===== config.mk =====
export PLATFORM = ihp-sg13g2
export DESIGN_NAME = vga_timing_driver
export DESIGN_NICKNAME = d
export VERILOG_FILES = /design/src/rtl/vga_timing_driver.sv
export SDC_FILE = /design/constraint.sdc
export NUM_CORES = 1
export LEC_CHECK = 0
export BUFFER_PORTS_ARGS = -buffer_cell sg13g2_buf_1
export CAP_MARGIN = 20
export CORE_MARGIN = 20
export CORE_UTILIZATION = 45
export CTS_CLUSTER_DIAMETER = 120
export DETAILED_ROUTE_END_ITERATION = 8
export PLACE_DENSITY_LB_ADDON = 0.15
export SETUP_SLACK_MARGIN = 0.3
export SKIP_LAST_GASP = 1
export SLEW_MARGIN = 20
export SYNTH_ARGS = -nofsm -noshare
export SYNTH_HDL_FRONTEND = slang
export SYNTH_SLANG_ARGS = --single-unit

===== constraint.sdc =====
create_clock -name sys_clk -period 2 [get_ports sys_clk]
set_input_delay 0.2 -clock sys_clk [delete_from_list [all_inputs] [get_ports sys_clk]]
set_output_delay 0.2 -clock sys_clk [all_outputs]
set_load 0.03 [all_outputs]

===== src/rtl/vga_timing_driver.sv =====
// Programmable-mode VGA timing generator with a latency-matched pixel request port.
// Optional macro VGA_TEST_PATTERN_EN adds a pattern_sel input and an 8-bar colour test pattern.
module vga_timing_driver #(
    parameter int H_SYNC   = 96,
    parameter int H_BACK   = 48,
    parameter int H_ACTIVE = 640,
    parameter int H_FRONT  = 16,
    parameter int V_SYNC   = 2,
    parameter int V_BACK   = 33,
    parameter int V_ACTIVE = 480,
    parameter int V_FRONT  = 10,
    parameter int H_POL    = 0,
    parameter int V_POL    = 0,
    parameter int R_W      = 5,
    parameter int G_W      = 6,
    parameter int B_W      = 5,
    parameter int REQ_LAT  = 1
) (
    input  logic                          sys_clk,
    input  logic                          rst_n,
    input  logic                          en,
`ifdef VGA_TEST_PATTERN_EN
    input  logic                          pattern_sel,
`endif
    output logic                          data_req,
    input  logic [R_W+G_W+B_W-1:0]        data,
    output logic                          h_sync,
    output logic                          v_sync,
    output logic                          de,
    output logic [R_W-1:0]                red,
    output logic [G_W-1:0]                green,
    output logic [B_W-1:0]                blue,
    output logic                          frame_start,
    output logic [$clog2(H_ACTIVE)-1:0]   pix_x,
    output logic [$clog2(V_ACTIVE)-1:0]   pix_y
);

    localparam int H_TOT   = H_SYNC + H_BACK + H_ACTIVE + H_FRONT;
    localparam int V_TOT   = V_SYNC + V_BACK + V_ACTIVE + V_FRONT;
    localparam int HW      = $clog2(H_TOT);
    localparam int VW      = $clog2(V_TOT);
    localparam int PXW     = $clog2(H_ACTIVE);
    localparam int PYW     = $clog2(V_ACTIVE);
    localparam int PW      = R_W + G_W + B_W;
    localparam int H_ACT_S = H_SYNC + H_BACK;
    localparam int H_ACT_E = H_ACT_S + H_ACTIVE - 1;
    localparam int V_ACT_S = V_SYNC + V_BACK;
    localparam int V_ACT_E = V_ACT_S + V_ACTIVE - 1;

    localparam logic          H_ON    = H_POL[0];
    localparam logic          V_ON    = V_POL[0];
    localparam logic [HW-1:0] H_LAST  = HW'(H_TOT - 1);
    localparam logic [VW-1:0] V_LAST  = VW'(V_TOT - 1);
    localparam logic [HW-1:0] H_ONE   = HW'(1);
    localparam logic [VW-1:0] V_ONE   = VW'(1);
    localparam logic [HW-1:0] H_START = HW'(H_ACT_S);
    localparam logic [VW-1:0] V_START = VW'(V_ACT_S);

    typedef enum logic [0:0] {
        ST_IDLE = 1'b0,
        ST_RUN  = 1'b1
    } state_t;

    state_t          state_q, state_d;
    logic [HW-1:0]   h_cnt_q, h_cnt_d;
    logic [VW-1:0]   v_cnt_q, v_cnt_d;
    logic            h_sync_q, h_sync_d;
    logic            v_sync_q, v_sync_d;
    logic            de_q, de_d;
    logic            data_req_q, data_req_d;
    logic            frame_start_q, frame_start_d;
    logic [R_W-1:0]  red_q, red_d;
    logic [G_W-1:0]  green_q, green_d;
    logic [B_W-1:0]  blue_q, blue_d;
    logic [PXW-1:0]  pix_x_q, pix_x_d;
    logic [PYW-1:0]  pix_y_q, pix_y_d;
    logic            pat_q, pat_d;

    logic [31:0]     h_ext_s;
    logic [31:0]     v_ext_s;
    logic [31:0]     h_la_s;
    logic            h_act_s;
    logic            v_act_s;
    logic            req_win_s;

    // Bar colour as {r,g,b} on/off mask: white, yellow, cyan, green, magenta, red, blue, black.
    function automatic logic [2:0] bar_mask(input logic [2:0] idx);
        logic [2:0] m;
        case (idx)
            3'd0:    m = 3'b111;
            3'd1:    m = 3'b110;
            3'd2:    m = 3'b011;
            3'd3:    m = 3'b010;
            3'd4:    m = 3'b101;
            3'd5:    m = 3'b100;
            3'd6:    m = 3'b001;
            3'd7:    m = 3'b000;
            default: m = 3'b000;
        endcase
        return m;
    endfunction

    // Next-state, counter advance and next output values.
    always_comb begin
        state_d       = state_q;
        h_cnt_d       = h_cnt_q;
        v_cnt_d       = v_cnt_q;
        h_sync_d      = ~H_ON;
        v_sync_d      = ~V_ON;
        de_d          = 1'b0;
        data_req_d    = 1'b0;
        frame_start_d = 1'b0;
        red_d         = {R_W{1'b0}};
        green_d       = {G_W{1'b0}};
        blue_d        = {B_W{1'b0}};
        pix_x_d       = {PXW{1'b0}};
        pix_y_d       = {PYW{1'b0}};
        pat_d         = pat_q;

        h_ext_s   = 32'(h_cnt_q);
        v_ext_s   = 32'(v_cnt_q);
        // Requests look REQ_LAT columns ahead so the returned pixel lands on its de cycle.
        h_la_s    = h_ext_s + 32'(REQ_LAT);
        h_act_s   = (h_ext_s >= 32'(H_ACT_S)) && (h_ext_s <= 32'(H_ACT_E));
        v_act_s   = (v_ext_s >= 32'(V_ACT_S)) && (v_ext_s <= 32'(V_ACT_E));
        req_win_s = (h_la_s >= 32'(H_ACT_S)) && (h_la_s <= 32'(H_ACT_E));

        case (state_q)
            ST_IDLE: begin
                h_cnt_d = {HW{1'b0}};
                v_cnt_d = {VW{1'b0}};
                if (en) begin
                    state_d = ST_RUN;
                end else begin
                    state_d = ST_IDLE;
                end
            end
            ST_RUN: begin
                h_sync_d      = (h_ext_s < 32'(H_SYNC)) ? H_ON : ~H_ON;
                v_sync_d      = (v_ext_s < 32'(V_SYNC)) ? V_ON : ~V_ON;
                de_d          = h_act_s && v_act_s;
                frame_start_d = (h_cnt_q == {HW{1'b0}}) && (v_cnt_q == {VW{1'b0}});
`ifdef VGA_TEST_PATTERN_EN
                if (frame_start_d) begin
                    pat_d = pattern_sel;
                end else begin
                    pat_d = pat_q;
                end
`else
                pat_d = 1'b0;
`endif
                data_req_d = v_act_s && req_win_s && !pat_d;

                if (de_d) begin
                    pix_x_d = PXW'(h_cnt_q - H_START);
                    pix_y_d = PYW'(v_cnt_q - V_START);
                    if (pat_d) begin
                        red_d   = {R_W{bar_mask(pix_x_d[PXW-1 -: 3])[2]}};
                        green_d = {G_W{bar_mask(pix_x_d[PXW-1 -: 3])[1]}};
                        blue_d  = {B_W{bar_mask(pix_x_d[PXW-1 -: 3])[0]}};
                    end else begin
                        red_d   = data[PW-1 -: R_W];
                        green_d = data[B_W +: G_W];
                        blue_d  = data[B_W-1:0];
                    end
                end else begin
                    pix_x_d = {PXW{1'b0}};
                    pix_y_d = {PYW{1'b0}};
                end

                // A stop only takes effect on the wrap back to (0,0).
                if (h_cnt_q == H_LAST) begin
                    h_cnt_d = {HW{1'b0}};
                    if (v_cnt_q == V_LAST) begin
                        v_cnt_d = {VW{1'b0}};
                        if (en) begin
                            state_d = ST_RUN;
                        end else begin
                            state_d = ST_IDLE;
                        end
                    end else begin
                        v_cnt_d = v_cnt_q + V_ONE;
                    end
                end else begin
                    h_cnt_d = h_cnt_q + H_ONE;
                end
            end
            default: begin
                state_d = ST_IDLE;
                h_cnt_d = {HW{1'b0}};
                v_cnt_d = {VW{1'b0}};
            end
        endcase
    end

    // State, counters and all output registers.
    always_ff @(posedge sys_clk or negedge rst_n) begin
        if (!rst_n) begin
            state_q       <= ST_IDLE;
            h_cnt_q       <= {HW{1'b0}};
            v_cnt_q       <= {VW{1'b0}};
            h_sync_q      <= ~H_ON;
            v_sync_q      <= ~V_ON;
            de_q          <= 1'b0;
            data_req_q    <= 1'b0;
            frame_start_q <= 1'b0;
            red_q         <= {R_W{1'b0}};
            green_q       <= {G_W{1'b0}};
            blue_q        <= {B_W{1'b0}};
            pix_x_q       <= {PXW{1'b0}};
            pix_y_q       <= {PYW{1'b0}};
            pat_q         <= 1'b0;
        end else begin
            state_q       <= state_d;
            h_cnt_q       <= h_cnt_d;
            v_cnt_q       <= v_cnt_d;
            h_sync_q      <= h_sync_d;
            v_sync_q      <= v_sync_d;
            de_q          <= de_d;
            data_req_q    <= data_req_d;
            frame_start_q <= frame_start_d;
            red_q         <= red_d;
            green_q       <= green_d;
            blue_q        <= blue_d;
            pix_x_q       <= pix_x_d;
            pix_y_q       <= pix_y_d;
            pat_q         <= pat_d;
        end
    end

    assign h_sync      = h_sync_q;
    assign v_sync      = v_sync_q;
    assign de          = de_q;
    assign data_req    = data_req_q;
    assign frame_start = frame_start_q;
    assign red         = red_q;
    assign green       = green_q;
    assign blue        = blue_q;
    assign pix_x       = pix_x_q;
    assign pix_y       = pix_y_q;

endmodule


===== ihp-sg13g2_excerpts/config.mk =====
# From ihp-sg13g2/config.mk (excerpt)
# The design's config.mk overrides what is set with ?=.
export DONT_USE_CELLS += \
sg13g2_lgcp_1 \
sg13g2_sighold \
sg13g2_slgcp_1 \
sg13g2_dfrbp_2
export MIN_ROUTING_LAYER    ?= Metal2
export MAX_ROUTING_LAYER    ?= Metal5

===== ihp-sg13g2_excerpts/tech.lef =====
# From ihp-sg13g2/lef/sg13g2_tech.lef (excerpt)
LAYER Metal1
  TYPE ROUTING ;
  DIRECTION HORIZONTAL ;
  PITCH 0.42 ;
  WIDTH 0.16 ;
END Metal1
LAYER Metal2
  TYPE ROUTING ;
  DIRECTION VERTICAL ;
  PITCH 0.48 ;
  WIDTH 0.20 ;
END Metal2
LAYER Metal3
  TYPE ROUTING ;
  DIRECTION HORIZONTAL ;
  PITCH 0.42 ;
  WIDTH 0.20 ;
END Metal3
LAYER Metal4
  TYPE ROUTING ;
  DIRECTION VERTICAL ;
  PITCH 0.48 ;
  WIDTH 0.20 ;
END Metal4
LAYER Metal5
  TYPE ROUTING ;
  DIRECTION HORIZONTAL ;
  PITCH 0.42 ;
  WIDTH 0.20 ;
END Metal5
# From ihp-sg13g2/lef/sg13g2_stdcell.lef (excerpt)
SITE CoreSite
  CLASS CORE ;
  SIZE 0.48 BY 3.78 ;
END CoreSite

===== ihp-sg13g2_excerpts/setRC.tcl =====
# From ihp-sg13g2/setRC.tcl (excerpt)
# kohm/um and pF/um, for estimates until the routed wires are extracted.
set_layer_rc -layer Metal2 -resistance 2.53519E-03 -capacitance 1.69121E-04
set_layer_rc -layer Metal3 -resistance 1.54329E-03 -capacitance 1.82832E-04
set_layer_rc -layer Metal4 -resistance 6.31424E-04 -capacitance 1.66454E-04
set_layer_rc -layer Metal5 -resistance 6.84051E-04 -capacitance 8.57431E-05
set_wire_rc -signal -resistance 2.07259E-03 -capacitance 1.73072E-04
set_wire_rc -clock -resistance 2.48603E-03 -capacitance 1.44812E-04

===== ihp-sg13g2_excerpts/cells.lib =====
/* Parts of the Liberty data used for synthesis and timing (excerpt, values as in the source).
   Cells: for some kinds of gate, the type with the most total area after synthesis of run 1. It
   also covers part of the worst setup path after synthesis of run 1. Delay tables are given for
   some arcs of that path, cut to the rows and columns near its slews and loads. Of an arc's
   conditions, only those that set its delay on the path are kept. Further tables are examples, with
   their first few index points only. Everything else is left out. */
/* ihp-sg13g2/lib/sg13g2_stdcell_typ_1p20V_25C.lib */
library (sg13g2_stdcell_typ_1p20V_25C) {
  delay_model : table_lookup;
  capacitive_load_unit (1,pf);
  leakage_power_unit : "1pW";
  time_unit : "1ns";
  voltage_unit : "1V";
  input_threshold_pct_fall : 50;
  input_threshold_pct_rise : 50;
  nom_temperature : 25;
  nom_voltage : 1.2;
  output_threshold_pct_fall : 50;
  output_threshold_pct_rise : 50;
  slew_lower_threshold_pct_fall : 20;
  slew_lower_threshold_pct_rise : 20;
  slew_upper_threshold_pct_fall : 80;
  slew_upper_threshold_pct_rise : 80;
  operating_conditions (sg13g2_stdcell_typ_1p20V_25C) {
    process : 1;
    temperature : 25;
    voltage : 1.2;
  }
  power_lut_template (POWER_7x7ds1) {
    variable_1 : input_transition_time;
    variable_2 : total_output_net_capacitance;
  }
  lu_table_template (TIMING_DELAY_7x7ds1) {
    variable_1 : input_net_transition;
    variable_2 : total_output_net_capacitance;
  }
  power_lut_template (passive_POWER_7x1ds1) {
    variable_1 : input_transition_time;
  }
  cell (sg13g2_and2_1) {
    area : 9.072;
    cell_leakage_power : 137.61;
    pin (X) {
      direction : "output";
      function : "(A*B)";
      internal_power () {
        related_pin : "B";
        rise_power (POWER_7x7ds1) {
          index_1 ("0.0186, 0.0966");
          index_2 ("0.001, 0.0234, 0.039");
          values ( \
            "0.00794628, 0.00835555, 0.00835794", \
            "0.00769558, 0.00806195, 0.00815991" \
          );
        }
      }
    }
    pin (A) {
      direction : "input";
      capacitance : 0.00254256;
    }
    pin (B) {
      direction : "input";
      capacitance : 0.00253612;
    }
  }
  cell (sg13g2_and4_1) {
    area : 14.5152;
    pin (X) {
      direction : "output";
      function : "(A*B*C*D)";
      timing () {
        related_pin : "D";
        timing_sense : positive_unate;
        timing_type : combinational;
        cell_rise (TIMING_DELAY_7x7ds1) {
          index_1 ("0.0966, 0.174, 0.3294");
          index_2 ("0.001, 0.0234");
          values ( \
            "0.167619, 0.250848", \
            "0.188147, 0.272422", \
            "0.219707, 0.306693" \
          );
        }
      }
    }
    pin (A) {
      direction : "input";
      capacitance : 0.00236977;
    }
    pin (B) {
      direction : "input";
      capacitance : 0.00249579;
    }
    pin (C) {
      direction : "input";
      capacitance : 0.00249119;
    }
    pin (D) {
      direction : "input";
      capacitance : 0.00249915;
    }
  }
  cell (sg13g2_buf_2) {
    area : 9.072;
    pin (X) {
      direction : "output";
      function : "A";
      timing () {
        related_pin : "A";
        timing_sense : positive_unate;
        timing_type : combinational;
        cell_fall (TIMING_DELAY_7x7ds1) {
          index_1 ("0.0186, 0.0966");
          index_2 ("0.001, 0.0468, 0.078");
          values ( \
            "0.0610477, 0.122568, 0.157706", \
            "0.0973287, 0.160149, 0.195372" \
          );
        }
      }
    }
    pin (A) {
      direction : "input";
      capacitance : 0.00261926;
    }
  }
  cell (sg13g2_dfrbpq_1) {
    area : 48.9888;
    cell_leakage_power : 510.516;
    pin (Q) {
      direction : "output";
      function : "IQ";
      timing () {
        related_pin : "CLK";
        timing_sense : non_unate;
        timing_type : rising_edge;
        cell_rise (TIMING_DELAY_7x7ds1) {
          index_1 ("0.0186, 0.0966");
          index_2 ("0.001, 0.0234, 0.039");
          values ( \
            "0.156312, 0.221556, 0.264872", \
            "0.193883, 0.259702, 0.303134" \
          );
        }
      }
    }
    pin (CLK) {
      direction : "input";
      capacitance : 0.00276968;
      internal_power () {
        rise_power (passive_POWER_7x1ds1) {
          index_1 ("0.0186, 0.0966");
          values ( \
            "0.0110468, 0.0106605" \
          );
        }
      }
    }
    pin (D) {
      direction : "input";
      capacitance : 0.00141962;
    }
    pin (RESET_B) {
      direction : "input";
      capacitance : 0.00508666;
    }
    ff (IQ,IQN) {
      clear : "RESET_B'";
      clocked_on : "CLK";
      next_state : "D";
    }
  }
  cell (sg13g2_nand4_1) {
    area : 10.8864;
    pin (Y) {
      direction : "output";
      function : "!(A*B*C*D)";
      timing () {
        related_pin : "B";
        timing_sense : negative_unate;
        timing_type : combinational;
        cell_fall (TIMING_DELAY_7x7ds1) {
          index_1 ("0.0186, 0.0966");
          index_2 ("0.001, 0.0234");
          values ( \
            "0.0712232, 0.249198", \
            "0.0971045, 0.281225" \
          );
        }
      }
    }
    pin (A) {
      direction : "input";
      capacitance : 0.00287103;
    }
    pin (B) {
      direction : "input";
      capacitance : 0.00301034;
    }
    pin (C) {
      direction : "input";
      capacitance : 0.00302907;
    }
    pin (D) {
      direction : "input";
      capacitance : 0.00299934;
    }
  }
  cell (sg13g2_nor2_1) {
    area : 7.2576;
    cell_leakage_power : 82.9235;
    pin (Y) {
      direction : "output";
      function : "!(A+B)";
    }
    pin (A) {
      direction : "input";
      capacitance : 0.00304068;
    }
    pin (B) {
      direction : "input";
      capacitance : 0.00291906;
    }
  }
  cell (sg13g2_xnor2_1) {
    area : 14.5152;
    cell_leakage_power : 194.767;
    pin (Y) {
      direction : "output";
      function : "!(A^B)";
    }
    pin (A) {
      direction : "input";
      capacitance : 0.00562179;
    }
    pin (B) {
      direction : "input";
      capacitance : 0.00508831;
    }
  }
  cell (sg13g2_xor2_1) {
    area : 14.5152;
    pin (X) {
      direction : "output";
      function : "(A^B)";
      timing () {
        related_pin : "B";
        timing_sense : positive_unate;
        timing_type : combinational;
        when : "!A";
        cell_rise (TIMING_DELAY_7x7ds1) {
          index_1 ("0.0966, 0.174");
          index_2 ("0.001, 0.0234, 0.039");
          values ( \
            "0.106176, 0.236836, 0.326459", \
            "0.127468, 0.258204, 0.347816" \
          );
        }
      }
    }
    pin (A) {
      direction : "input";
      capacitance : 0.00574527;
    }
    pin (B) {
      direction : "input";
      capacitance : 0.00513561;
    }
  }
}

==> After elaboration in Yosys (flattened, before gate mapping) <==
Index checks and enable logic that the tools add are counted.
{ "word_totals": {"ff_bits": 61, "output_inout_bits": 40} }
{ "classes": {"mux": 26, "n_eq_ne": 3, "n_bitwise": 1, "add_sub_neg": 5, "order_cmp": 8, "reduce_logical": 8} }
{ "op_table": {"columns": ["operator", "count"], "rows": [
  ["2-to-1 mux 10 bit", 5],
  ["case mux 10 bit (2 select lines)", 2],
  ["adder 10 x 1 -> 10 bit, second input constant", 2],
  ["== test 10 bit, second input constant", 2],
  ["<= comparator 10 bit, second input constant", 2],
  ["zero test 10 bit", 2],
  ["2-to-1 mux 5 bit", 4],
  ["2-to-1 mux 9 bit", 2],
  ["2-to-1 mux 6 bit", 2],
  ["adder 10 x 1 -> 11 bit, second input constant", 1],
  ["greater-or-equal comparator 11 x 8 -> 1 bit, second input constant", 1],
  ["<= comparator 11 x 10 -> 1 bit, second input constant", 1],
  ["greater-or-equal comparator 10 x 6 -> 1 bit, second input constant", 1],
  ["greater-or-equal comparator 10 x 8 -> 1 bit, second input constant", 1],
  ["< comparator 10 x 2 -> 1 bit, second input constant", 1],
  ["< comparator 10 x 7 -> 1 bit, second input constant", 1],
  ["2-to-1 mux 1 bit", 10],
  ["subtractor 10 x 8 -> 10 bit, second input constant", 1],
  ["subtractor 9 x 6 -> 9 bit, second input constant", 1],
  ["logical AND 1 bit", 6],
  ["inequality test 2 x 1 -> 1 bit, second input constant", 1],
  ["case mux 1 bit (2 select lines)", 1],
  ["NOT 1 bit", 1]
]} }

==> Logic depth before layout (Yosys ltp) <==
Gate-level depths: netlist of run 1.
{ "logic_depth": {"depth_word": 5, "depth_mapped": 8, "mapped_depth_nobuf": 6} }

==> Worst setup path before layout of run 1 <==
No wires, ideal clock.
{ "synth_path": {"kind": "reg2reg", "start": "reg h_cnt_q[0]", "end": "reg v_cnt_q[8]", "slack_ns": 0.827, "stages_incl_launch_ff": 7, "t_arrival_ns": 1.056, "period_less_slack_ns": 1.173, "n_path_buf": 1, "cell_sequence": "dfrbpq_1 -> and4_1 -> nand4_1 -> buf_2 -> nor4_1 -> xor2_1 -> and2_1"} }
{ "synth_via": {"elab_chain_len": 2} }
{ "synth_lines": {"columns": ["element", "line", "rtl"], "rows": [
  ["start, declared", "65", "logic [HW-1:0] h_cnt_q, h_cnt_d;"],
  ["start signal, assigned", "200", "h_cnt_q <= {HW{1'b0}};"],
  ["start signal, assigned", "215", "h_cnt_q <= h_cnt_d;"],
  ["== test 10 bit", "172", "if (h_cnt_q == H_LAST) begin"],
  ["inequality test 2 x 1 -> 1 bit (no line)", null, null],
  ["end signal, assigned", "201", "v_cnt_q <= {VW{1'b0}};"],
  ["end signal, assigned", "216", "v_cnt_q <= v_cnt_d;"],
  ["end, declared", "66", "logic [VW-1:0] v_cnt_q, v_cnt_d;"]
]} }
No other way between the ends.
A chain may end at the register's enable or synchronous reset.

==> Worst setup path in the final report of run 1 <==
{ "layout_path": {"start": "reg h_cnt_q[5]", "end": "reg pix_x_q[1], in the netlist pix_x[1]"} }
{ "layout_via": {"elab_chain_len": 5} }
{ "layout_lines": {"columns": ["element", "line", "rtl"], "rows": [
  ["greater-or-equal comparator 10 x 8 -> 1 bit or <= comparator 10 bit (tied branches)", "124", "h_act_s = (h_ext_s >= 32'(H_ACT_S)) && (h_ext_s <= 32'(H_ACT_E));"],
  ["logical AND 1 bit *", "124", null],
  ["logical AND 1 bit *", "141", "de_d = h_act_s && v_act_s;"],
  ["2-to-1 mux 10 bit *", "154", "if (de_d) begin"],
  ["2-to-1 mux 10 bit *", "128", "case (state_q)"],
  ["named net pix_x_d[1]", "75", "logic [PXW-1:0] pix_x_q, pix_x_d;"],
  ["end signal, assigned", "210", "pix_x_q <= {PXW{1'b0}};"],
  ["end signal, assigned", "225", "pix_x_q <= pix_x_d;"],
  ["end, declared", "75", null]
]} }
The timed path passes the listed nets; every way through them passes the cells marked *.

==> The excerpt's cells in the synthesized netlist of run 1 <==
{ "synth_cells_by_type": {"columns": ["cell_type", "count", "total_area_um2"], "rows": [
  ["dfrbpq_1", 61, 2988.3],
  ["and2_1", 42, 381.0],
  ["xnor2_1", 11, 159.7],
  ["nor2_1", 20, 145.2],
  ["xor2_1", 8, 116.1],
  ["nand4_1", 5, 54.4],
  ["and4_1", 3, 43.5],
  ["buf_2", 4, 36.3],
  ["types not in the excerpt (23)", 93, 918.0],
  ["all cells", 247, 4842.5]
]} }

==> Slew, load and delay along the worst setup path after synthesis of run 1 <==
No wires, ideal clock.
{ "synth_launch": {"kind": "reg2reg", "launch_clk_at_ns": 0.0000} }
{ "synth_path_arcs": {"columns": ["cell_type", "arc", "edge_in_out", "in_slew_ns", "load_pF", "arc_delay_ns"], "rows": [
  ["dfrbpq_1", "CLK to Q", "rise to rise", 0.0000, 0.0225, 0.2098],
  ["and4_1", "D to X", "rise to rise", 0.0996, 0.0173, 0.2291],
  ["nand4_1", "B to Y", "rise to fall", 0.0936, 0.0026, 0.1090],
  ["buf_2", "A to X", "fall to fall", 0.0747, 0.0234, 0.1177],
  ["nor4_1", "B to Y", "fall to rise", 0.0494, 0.0052, 0.1712],
  ["xor2_1", "B to X", "rise to rise", 0.1569, 0.0026, 0.1320],
  ["and2_1", "B to X", "rise to rise", 0.0556, 0.0014, 0.0868]
]} }
{ "synth_path_end": {"t_arrival_ns": 1.0557, "t_required_ns": 1.8832, "slack_ns": 0.8274} }

==> key figures, run 1 <==
Outcome
  • Outcome: finished with violations
  • Failing checks: fanout limit

Floorplanning
  • Die Span X: 144 um
  • Die height: 144 um
  • Core Rows: 26
  • Core box area: 10,100 um2
  • Starting density of the core: 47.7%
  • I/O pins: 59
  • N_taps: 0
  • Die area: 20,700 um2

Pwr
  • Cell leakage power: 0.303 uW
  • Worst VDD drop: 5.93 mV
  • PwrDens: 510 nW/um2

Finish
  • Layout Cells excl Fill: 346
  • Area delta synth->final: 20.6%
  • ANT cells: 0
  • Layout cell share with drive strength beyond 1: 6.36%
  • Nets: 364
  • Fillcell total: 537

Yosys
  • Mapped Area: 4840 um2
  • #FFs+latches synth: 61
  • YS warnings: 1
  • Synth Flop Type: dfrbpq_1
  • Post-synth cell types: 31
  • Post-Syn Nets: 266
  • Avg Cell Area, Syn: 19.6 um2
  • Post-Syn Instances: 247
  • Seq/Total Area, Yosys: 61.7%

Clock tree
  • Root Buffer: buf_4
  • CTS Hold Bufs: 1
  • CTS Buf Count: 17
  • CTS Buffer Depth: 2
  • Clock Sinks: 61
  • CTS tree: done
  • Resized Gates After CTS: 0
  • Clock transition at path regs: 0.03 ns
  • Htree depth: 4
  • Clock latency on the worst-skew pair: 0.33 ns
  • Post-CTS Setup Inserts: 0

Placement
  • Final estimated routing congestion in global placement: 0.462
  • IO buf count: 58
  • Placed insts: 315
  • DPL Wire Length: 6110 um

Timing
  • Final setup vio count: 0
  • Final Slew Violations: 0
  • Clock skew: 0.00248 ns
  • RSZ-0062 raised after global routing: false
  • Worst Tran Pin Value: 0.336 ns
  • Final Cycle Share: 72.3%
  • Worst slew margin: 86.6%
  • Tmin final: 1.45 ns
  • Max-fanout violation count: 1
  • Setup_tns: 0 ns
  • Fmax: 691 MHz
  • Final hold slack: 0.0148 ns
  • Hold Vio Cnt, Final: 0

GRT
  • Gr usage total: 5.46%
  • Vias in the first global route: 1,897
  • Global-route wire length before repair: 12,100 um
  • Largest net degree at the start of global routing: 17
  • Antenna violations before repair: 0
  • Gr ovfl total: 0

Setup path
  • CP Cell Sequence: buf_1 > nor4_1 > o21ai_1 > a221oi_1 > nand2_2 > inv_4 > buf_1 > and2_1
  • Worst stage delay on the critical path: 0.22 ns
  • CP arrival: 1.66 ns
  • Reg2Reg Setup Slack: 0.55 ns
  • Critical path startpoint category: flop
  • Worst EP required: 2.21 ns
  • Most used cell along the critical path: buf_1
  • Buf/Inv on CP: 3
  • Crit-path max FO: 8
  • WS Path Type: reg2reg
  • Largest delay share family, worst path: simple AND/OR/NAND/NOR gates
  • CP Capture Type: flop
  • Slowest CP cell: nor4_1

Route
  • Vias: 1,900
  • Post-detailed-routing wire length: 8040 um
  • Routed wl Metal3: 3600 um
  • Metal4 wire len: 133 um
  • Metal2 WL: 4310 um
  • DR iter-0 viols: 103
  • Drc violations: 0
  • Post-route ant nets: 0
  • Avg WL per Cell: 23.2 um
  • Vias per cell: 5.49
  • Drt first pass iters: 4

Run
  • Max cap viols: 0

Min path
  • Hold Path Class: in2reg
==> layer usage <==
metal   share of wire, %  global-route usage [%]  vias up
Metal1                 -                       -     1059
Metal2                54                    13.5      818
Metal3                45                    8.71       23
Metal4               1.7                   0.206        0
Metal5                 0                       0        -
==> sequential cells by signal, indices dropped and copies added, names as in the netlist <==
register / count
pix_y: 9
frame_start: 1
state_q: 1
de: 1
data_req: 1
blue: 5
red: 5
v_cnt_q: 10
green: 6
pix_x: 10
v_sync: 1
h_cnt_q: 10
h_sync: 1
==> worst paths after layout <==
| kind | startpoint | to | depth (start not counted) |
|---|---|---|---|
| max in group asynchronous | rst_n | pix_x[5] | 4 |
| min reg2reg | h_cnt_q[4] | pix_x[4] | 1 |
| max reg2reg | h_cnt_q[5] | pix_x[1] | 8 |
| max | h_cnt_q[5] | pix_x[1] | 8 |
| min | data[15] | red[4] | 2 |
| min in group asynchronous | rst_n | v_cnt_q[4] | 1 |
==> layout by cell type, fill, tap and decap left out, drive strengths merged, types with 2 or more instances in the layout <==
| cell | synthesis | final |
|---|---|---|
| nand2b | 3 | 3 |
| inv | 8 | 11 |
| xnor2 | 11 | 11 |
| and2 | 42 | 42 |
| xor2 | 8 | 8 |
| buf | 14 | 99 |
| dlygate4sd3 | 0 | 11 |
| or3 | 2 | 2 |
| nor4 | 6 | 6 |
| and3 | 2 | 2 |
| o21ai | 10 | 10 |
| and4 | 3 | 3 |
| nor2b | 7 | 7 |
| nand3 | 5 | 5 |
| nand2 | 18 | 18 |
| a221oi | 2 | 2 |
| nand4 | 5 | 5 |
| a22oi | 3 | 3 |
| nor3 | 7 | 7 |
| dfrbpq | 61 | 61 |
| nor2 | 20 | 20 |
| a21oi | 7 | 7 |
==> final cells by class <==
class                      instances  area [um2]  area share [%]
clock buffer                      17         392            6.71
clock inverter                     3        16.3           0.280
inverter                           8        49.0           0.839
multi-input combinational        164        1620            27.7
sequential                        61        2990            51.2
timing repair buffer              93         777            13.3
==> power breakdown <==
group	switching, uW	internal, uW	total [uW]
clock	332	606	937
sequential	56.9	1750	1810
combinational	115	121	236
total	503	2480	2980
==> synthesized netlist by cell type (6+ instances only) <==
library cell | n | area share, %
xnor2_1 | 11 | 3.3
and2_1 | 42 | 7.9
nor2_1 | 20 | 3.0
a21oi_1 | 6 | 1.1
nor3_1 | 6 | 1.1
dfrbpq_1 | 61 | 62
inv_1 | 7 | 0.79
xor2_1 | 8 | 2.4
o21ai_1 | 10 | 1.9
nor2b_1 | 7 | 1.3
nand2_1 | 17 | 2.5
nor4_1 | 6 | 1.3
==> cells by family after synthesis <==
group	synth area share (%)
xor gates and xnor gates	5.70
DFF	61.7
muxes	0.375
buffers and inverters	4.87
AOI/OAI and AO/OA	4.57
and+or+nand+nor	22.8
==> metrics by stage <==
step / cell area (um2) / worst slack [ns] / total power (uW) / utilization, %
floorplan: 4840 / 0.827 / 1990 / -
global placement: 5250 / 0.601 / 2040 / 51.8
detailed placement: 5250 / 0.569 / 2040 / 51.8
CTS: 5680 / 0.562 / 2990 / 56.0
global route: 5840 / 0.418 / 3080 / 57.6
finish: 5840 / 0.554 / 2980 / 57.6
Note: power is estimated with default switching activity, not from simulation.
==> run 2: changes to the inputs <==
Clock period 2 ns to 1.25 ns, I/O delays scaled along.
==> run 2 against run 1 <==
  * The run still ends with fanout limit unresolved
  * Clock skew grew 0.0014 ns
  * Cell count up 19%
  * Wire length increased by 18%
  * Combinational power is 120% higher
  * Global-route usage is 0.94 points higher
  * Critical path type unchanged
  * Register-to-register slack lost 0.49 ns
  * First-iteration DRC count up 20%
  * Sequential share of layout area is 6.5 points lower
  * Largest cell class unchanged
  * Power grew 70%
  * Hold slack improved by 0.12 ns
  * Non-clock buffer count increased by 55
==> key figures, run 2 (synthesis gave the netlist of run 1 again) <==
Floorplanning
  • Die height: 144 um (unchanged)
  • Core Rows: 26 (unchanged)
  • Die Span X: 144 um (unchanged)
  • I/O pins: 59 (unchanged)
  • Starting density of the core: 47.7% (unchanged)
  • N_taps: 0 (unchanged)
  • Die area: 20,700 um2 (unchanged)
  • Core box area: 10,100 um2 (unchanged)

Route
  • Drc violations: 0 (unchanged)
  • Vias per cell: 5.24 (was 5.49)
  • Post-route ant nets: 0 (unchanged)
  • Avg WL per Cell: 22.9 um (was 23.2 um)
  • Drt first pass iters: 4 (unchanged)
  • Vias: 2,163 (was 1,900)
  • Post-detailed-routing wire length: 9460 um (was 8040 um)
  • DR iter-0 viols: 124 (was 103)

Timing
  • Worst Tran Pin Value: 0.229 ns (was 0.336 ns)
  • Final Cycle Share: 94.8% (was 72.3%)
  • Hold Vio Cnt, Final: 0 (unchanged)
  • Clock skew: 0.00393 ns (was 0.00248 ns)
  • Final Slew Violations: 0 (unchanged)
  • Tmin final: 1.18 ns (was 1.45 ns)
  • Fmax: 844 MHz (was 691 MHz)
  • Max-fanout violation count: 1 (unchanged)
  • Final setup vio count: 0 (unchanged)
  • RSZ-0062 raised after global routing: true (was false)
  • Setup WS post-layout: 0.0652 ns (was 0.554 ns)
  • Worst slew margin: 90.9% (was 86.6%)

Placement
  • IO buf count: 58 (unchanged)
  • Worst slack, placed: 0.0110 ns (was 0.569 ns)
  • Final estimated routing congestion in global placement: 0.478 (was 0.462)
  • DPL Wire Length: 6590 um (was 6110 um)
  • Placed insts: 337 (was 315)

Setup path
  • Worst EP required: 1.46 ns (was 2.21 ns)
  • CP Cell Sequence: nor3_2 > nand4_1 > buf_1 > buf_1 > buf_1 > buf_1 > a21oi_2 > nand2_2 > buf_1 > a21oi_2 (was buf_1 > nor4_1 > o21ai_1 > a221oi_1 > nand2_2 > inv_4 > buf_1 > and2_1)
  • Crit-path max FO: 3 (was 8)
  • WS Path Type: reg2reg (unchanged)
  • Largest delay share family, worst path: buffers and inverters (was simple AND/OR/NAND/NOR gates)
  • Worst path depth: 10 (was 8)
  • FF-to-FF path depth: 10 (was 8)
  • CP arrival: 1.40 ns (was 1.66 ns)
  • Slowest CP cell: dfrbpq_2 (was nor4_1)
  • Most used cell along the critical path: buf_1 (unchanged)
  • Buf/Inv on CP: 5 (was 3)
  • Worst stage delay on the critical path: 0.19 ns (was 0.22 ns)
  • Critical path startpoint category: flop (unchanged)
  • CP Capture Type: flop (unchanged)

Clock tree
  • Clock Sinks: 61 (unchanged)
  • Clock transition at path regs: 0.03 ns (about the same)
  • CTS Buffer Depth: 2 (unchanged)
  • Clock latency on the worst-skew pair: 0.33 ns (about the same)
  • CTS tree: done (unchanged)
  • Root Buffer: buf_4 (unchanged)
  • Htree depth: 4 (unchanged)
  • CTS Buf Count: 17 (unchanged)

Finish
  • ANT cells: 0 (unchanged)
  • Nets: 419 (was 364)
  • Area delta synth->final: 39.3% (was 20.6%)
  • Most common cell after layout, fill and taps aside: buf_1 (unchanged)
  • Commonest non-fill, non-tap cells in the layout: buf_1, dfrbpq_1, and2_1 (unchanged)
  • Layout Cells excl Fill: 413 (was 346)
  • Fillcell total: 499 (was 537)
  • Layout cell share with drive strength beyond 1: 19.6% (was 6.36%)

Min path
  • Hold Path Class: in2async (was in2reg)

Outcome
  • Failing checks: fanout limit (unchanged)
  • Outcome: finished with violations (unchanged)

GRT
  • Gr usage total: 6.40% (was 5.46%)
  • Global-route wire length before repair: 13,800 um (was 12,100 um)
  • Gr ovfl total: 0 (unchanged)
  • Antenna violations before repair: 0 (unchanged)
  • Vias in the first global route: 2,093 (was 1,897)
  • Largest net degree at the start of global routing: 17 (unchanged)

Pwr
  • Worst VDD drop: 10.6 mV (was 5.93 mV)
  • PwrDens: 750 nW/um2 (was 510 nW/um2)
  • Cell leakage power: 0.259 uW (was 0.303 uW)

Run
  • Max cap viols: 0 (unchanged)
-- run 2: cell types whose count changed in the layout (fill, tap and decap cells not counted), sizes merged --
cell / change
dlygate4sd3: +6
buf: +61
-- run 2: what timing repair did --
action,CTS,global route
pin swaps,12,12
hold buffers,17,0
endpoints found under the hold margin,17,0
setup buffers,19,8
resized for setup,20,27
setup endpoints to repair,55,56
-- run 2: area by class of cell --
class	instances	area, um2	share of cell area, %
clock buffer	29	479	7.10
timing repair buffer	148	1450	21.4
inverter	8	49.0	0.726
clock inverter	3	16.3	0.242
multi-input combinational	164	1740	25.8
sequential	61	3010	44.6
-- run 2: worst paths after layout --
check / start / end / slack, ns
max in group asynchronous: rst_n / v_cnt_q[6] / 0.80
hold reg to reg: h_cnt_q[9] / pix_x[9] / 0.34
hold / removal: rst_n / pix_x[3] / 0.13
setup / recovery: v_cnt_q[8] / pix_x[8] / 0.07
min in group sys_clk: data[3] / blue[3] / 0.31
setup reg to reg: v_cnt_q[8] / pix_x[8] / 0.07
-- run 2: routing by layer --
layer   routed length [um]  global-route usage [%]  vias up
Metal1                   -                       -     1185
Metal2                5550                    17.7      946
Metal3                3730                    8.99       32
Metal4                 176                       0        0
Metal5                   0                       0        -
-- run 2: stage by stage --
| stage | area (um2) | setup TNS, ns | power, uW | utilization [%] | hold WS [ns] |
|---|---|---|---|---|---|
| after CTS | 6530 | 0 | 5060 | 64.4 | 0.121 |
| after detailed placement | 5500 | 0 | 3310 | 54.2 | 0.275 |
| final | 6750 | 0 | 5060 | 66.5 | 0.132 |
| after floorplan | 4890 | 0 | 3200 | - | 0.216 |
| after global routing | 6750 | -0.578 | 5220 | 66.5 | 0.125 |
| after global placement | 5500 | 0 | 3300 | 54.2 | 0.276 |
-- run 2: power by group --
| group | switching [uW] | internal, uW |
|---|---|---|
| registers | 67.7 | 2810 |
| logic | 252 | 269 |
| clock network | 581 | 1080 |
| total | 901 | 4160 |
==> run 3: changes to the inputs <==
Settings changed: RECOVER_POWER set to 100.
==> run 3 against run 2 <==
  * The flow still finishes with violations (fanout limit)
  * Count of clock-buffer cells in the layout is the same
  * Hold slack gained 0.011 ns
  * Global-route usage did not move
  * Combinational power down 0.8%
  * Critical endpoint unchanged
==> key figures, run 3 (synthesis gave the netlist of run 1 again) <==
Outcome
  • Outcome: finished with violations (unchanged)
  • Failing checks: fanout limit (unchanged)

Pwr
  • Worst VDD drop: 10.5 mV (was 10.6 mV)
  • Pwr Total: 5050 uW (was 5060 uW)
  • Cell leakage power: 0.261 uW (was 0.259 uW)
  • PwrDens: 759 nW/um2 (was 750 nW/um2)

Setup path
  • Worst EP required: 1.46 ns (about the same)
  • Crit-path max FO: 3 (unchanged)
  • CP Capture Type: flop (unchanged)
  • WS Path Type: reg2reg (unchanged)
  • Critical path startpoint category: flop (unchanged)
  • CP arrival: 1.40 ns (about the same)

Timing
  • Worst Tran Pin Value: 0.292 ns (was 0.229 ns)
  • Setup WS post-layout: 0.0599 ns (was 0.0652 ns)
  • RSZ-0062 raised after global routing: true (unchanged)
  • Worst slew margin: 88.4% (was 90.9%)
  • Hold Vio Cnt, Final: 0 (unchanged)
  • Fmax: 840 MHz (was 844 MHz)
  • Final setup vio count: 0 (unchanged)
  • Final Slew Violations: 0 (unchanged)
  • Clock skew: 0.00395 ns (was 0.00393 ns)
  • Final Cycle Share: 95.2% (was 94.8%)
  • Tmin final: 1.19 ns (was 1.18 ns)
  • Max-fanout violation count: 1 (unchanged)

Floorplanning
  • Starting density of the core: 47.7% (unchanged)
  • Core Rows: 26 (unchanged)
  • Die height: 144 um (unchanged)
  • Core box area: 10,100 um2 (unchanged)
  • Die Span X: 144 um (unchanged)
  • I/O pins: 59 (unchanged)
  • N_taps: 0 (unchanged)
  • Die area: 20,700 um2 (unchanged)

Placement
  • Placed insts: 337 (unchanged)
  • IO buf count: 58 (unchanged)
  • Worst slack, placed: 0.0110 ns (unchanged)
  • Placed Area: 5500 um2 (unchanged)
  • Final estimated routing congestion in global placement: 0.478 (unchanged)
  • DPL Wire Length: 6590 um (unchanged)

GRT
  • Antenna violations before repair: 0 (unchanged)
  • Largest net degree at the start of global routing: 17 (unchanged)
  • Gr usage total: 6.40% (unchanged)
  • Vias in the first global route: 2,093 (unchanged)
  • Gr ovfl total: 0 (unchanged)
  • Global-route wire length before repair: 13,800 um (unchanged)

Route
  • Vias: 2,163 (unchanged)
  • Routed wl Metal3: 3740 um (was 3730 um)
  • Post-route ant nets: 0 (unchanged)
  • Metal4 wire len: 82 um (was 176 um)
  • Avg WL per Cell: 22.9 um (about the same)
  • Metal2 WL: 5630 um (was 5550 um)
  • DR iter-0 viols: 131 (was 124)
  • Drt first pass iters: 4 (unchanged)
  • Drc violations: 0 (unchanged)
  • Vias per cell: 5.24 (unchanged)
  • Post-detailed-routing wire length: 9460 um (about the same)

Finish
  • Commonest non-fill, non-tap cells in the layout: buf_1, dfrbpq_1, and2_1 (unchanged)
  • Nets: 419 (unchanged)
  • Layout Cells excl Fill: 413 (unchanged)
  • Most common cell after layout, fill and taps aside: buf_1 (unchanged)
  • Fin area: 6660 um2 (was 6750 um2)
  • Post-layout util: 65.7% (was 66.5%)
  • ANT cells: 0 (unchanged)
  • Area delta synth->final: 37.5% (was 39.3%)
  • Layout cell share with drive strength beyond 1: 16.2% (was 19.6%)

Clock tree
  • CTS Buf Count: 17 (unchanged)
  • Clock latency on the worst-skew pair: 0.33 ns (about the same)
  • Root Buffer: buf_4 (unchanged)
  • CTS Buffer Depth: 2 (unchanged)
  • CTS tree: done (unchanged)
  • Clock Sinks: 61 (unchanged)
  • Htree depth: 4 (unchanged)
  • Clock transition at path regs: 0.03 ns (about the same)

Min path
  • Hold Path Class: in2async (unchanged)

Run
  • Max cap viols: 0 (unchanged)
==> run 3: where the power goes <==
group / internal [uW] / switching [uW]
sequential: 2810 / 66.4
clock: 1080 / 580
combinational: 266 / 251
==> run 3: repair_timing <==
item / CTS / global route
resized for setup: 20 / 27
hold endpoints to repair: 17 / 0
hold buffers: 17 / 0
pin swaps: 12 / 12
setup buffers: 19 / 8
endpoints found under the setup margin: 55 / 56
==> run 3: cell type report <==
type	instances	area [um2]
fill	512	3480
sequential	61	3010
clock inverter	3	16.3
timing repair buffer	148	1420
inverter	8	49.0
multi-input combinational	164	1680
clock buffer	29	479
==> run 3: critical path, stage by stage, from the launching register on <==
cell and delay (ns):
dfrbpq_2 0.19, nor3_2 0.11, nand4_1 0.14, buf_1 0.10, buf_1 0.07, buf_1 0.06, buf_1 0.07, a21oi_2 0.08
nand2_2 0.09, buf_1 0.10, a21oi_2 0.05
==> run 3: routing by layer <==
metal / GRT usage [%] / up-vias / share of wire, %
Metal1: - / 1185 / -
Metal3: 8.99 / 26 / 40
Metal2: 17.7 / 952 / 60
Metal4: 0 / 0 / 0.87
Metal5: 0 / - / 0
==> run 3: metrics by stage <==
stage	hold WS [ns]	setup TNS (ns)
floorplan	0.216	0
global placement	0.276	0
detailed placement	0.275	0
CTS	0.121	0
global route	0.162	-0.625
finish	0.143	0
==> run 3: final timing paths <==
path	startpoint	endpoint	slack, ns	depth (start not counted)
hold / removal	rst_n	h_cnt_q[8]	0.14	2
setup reg to reg	v_cnt_q[8]	pix_x[8]	0.06	10
hold reg to reg	h_cnt_q[9]	pix_x[9]	0.34	2
max in group asynchronous	rst_n	v_cnt_q[5]	0.75	3
min in group sys_clk	data[3]	blue[3]	0.31	3
setup / recovery	v_cnt_q[8]	pix_x[8]	0.06	10
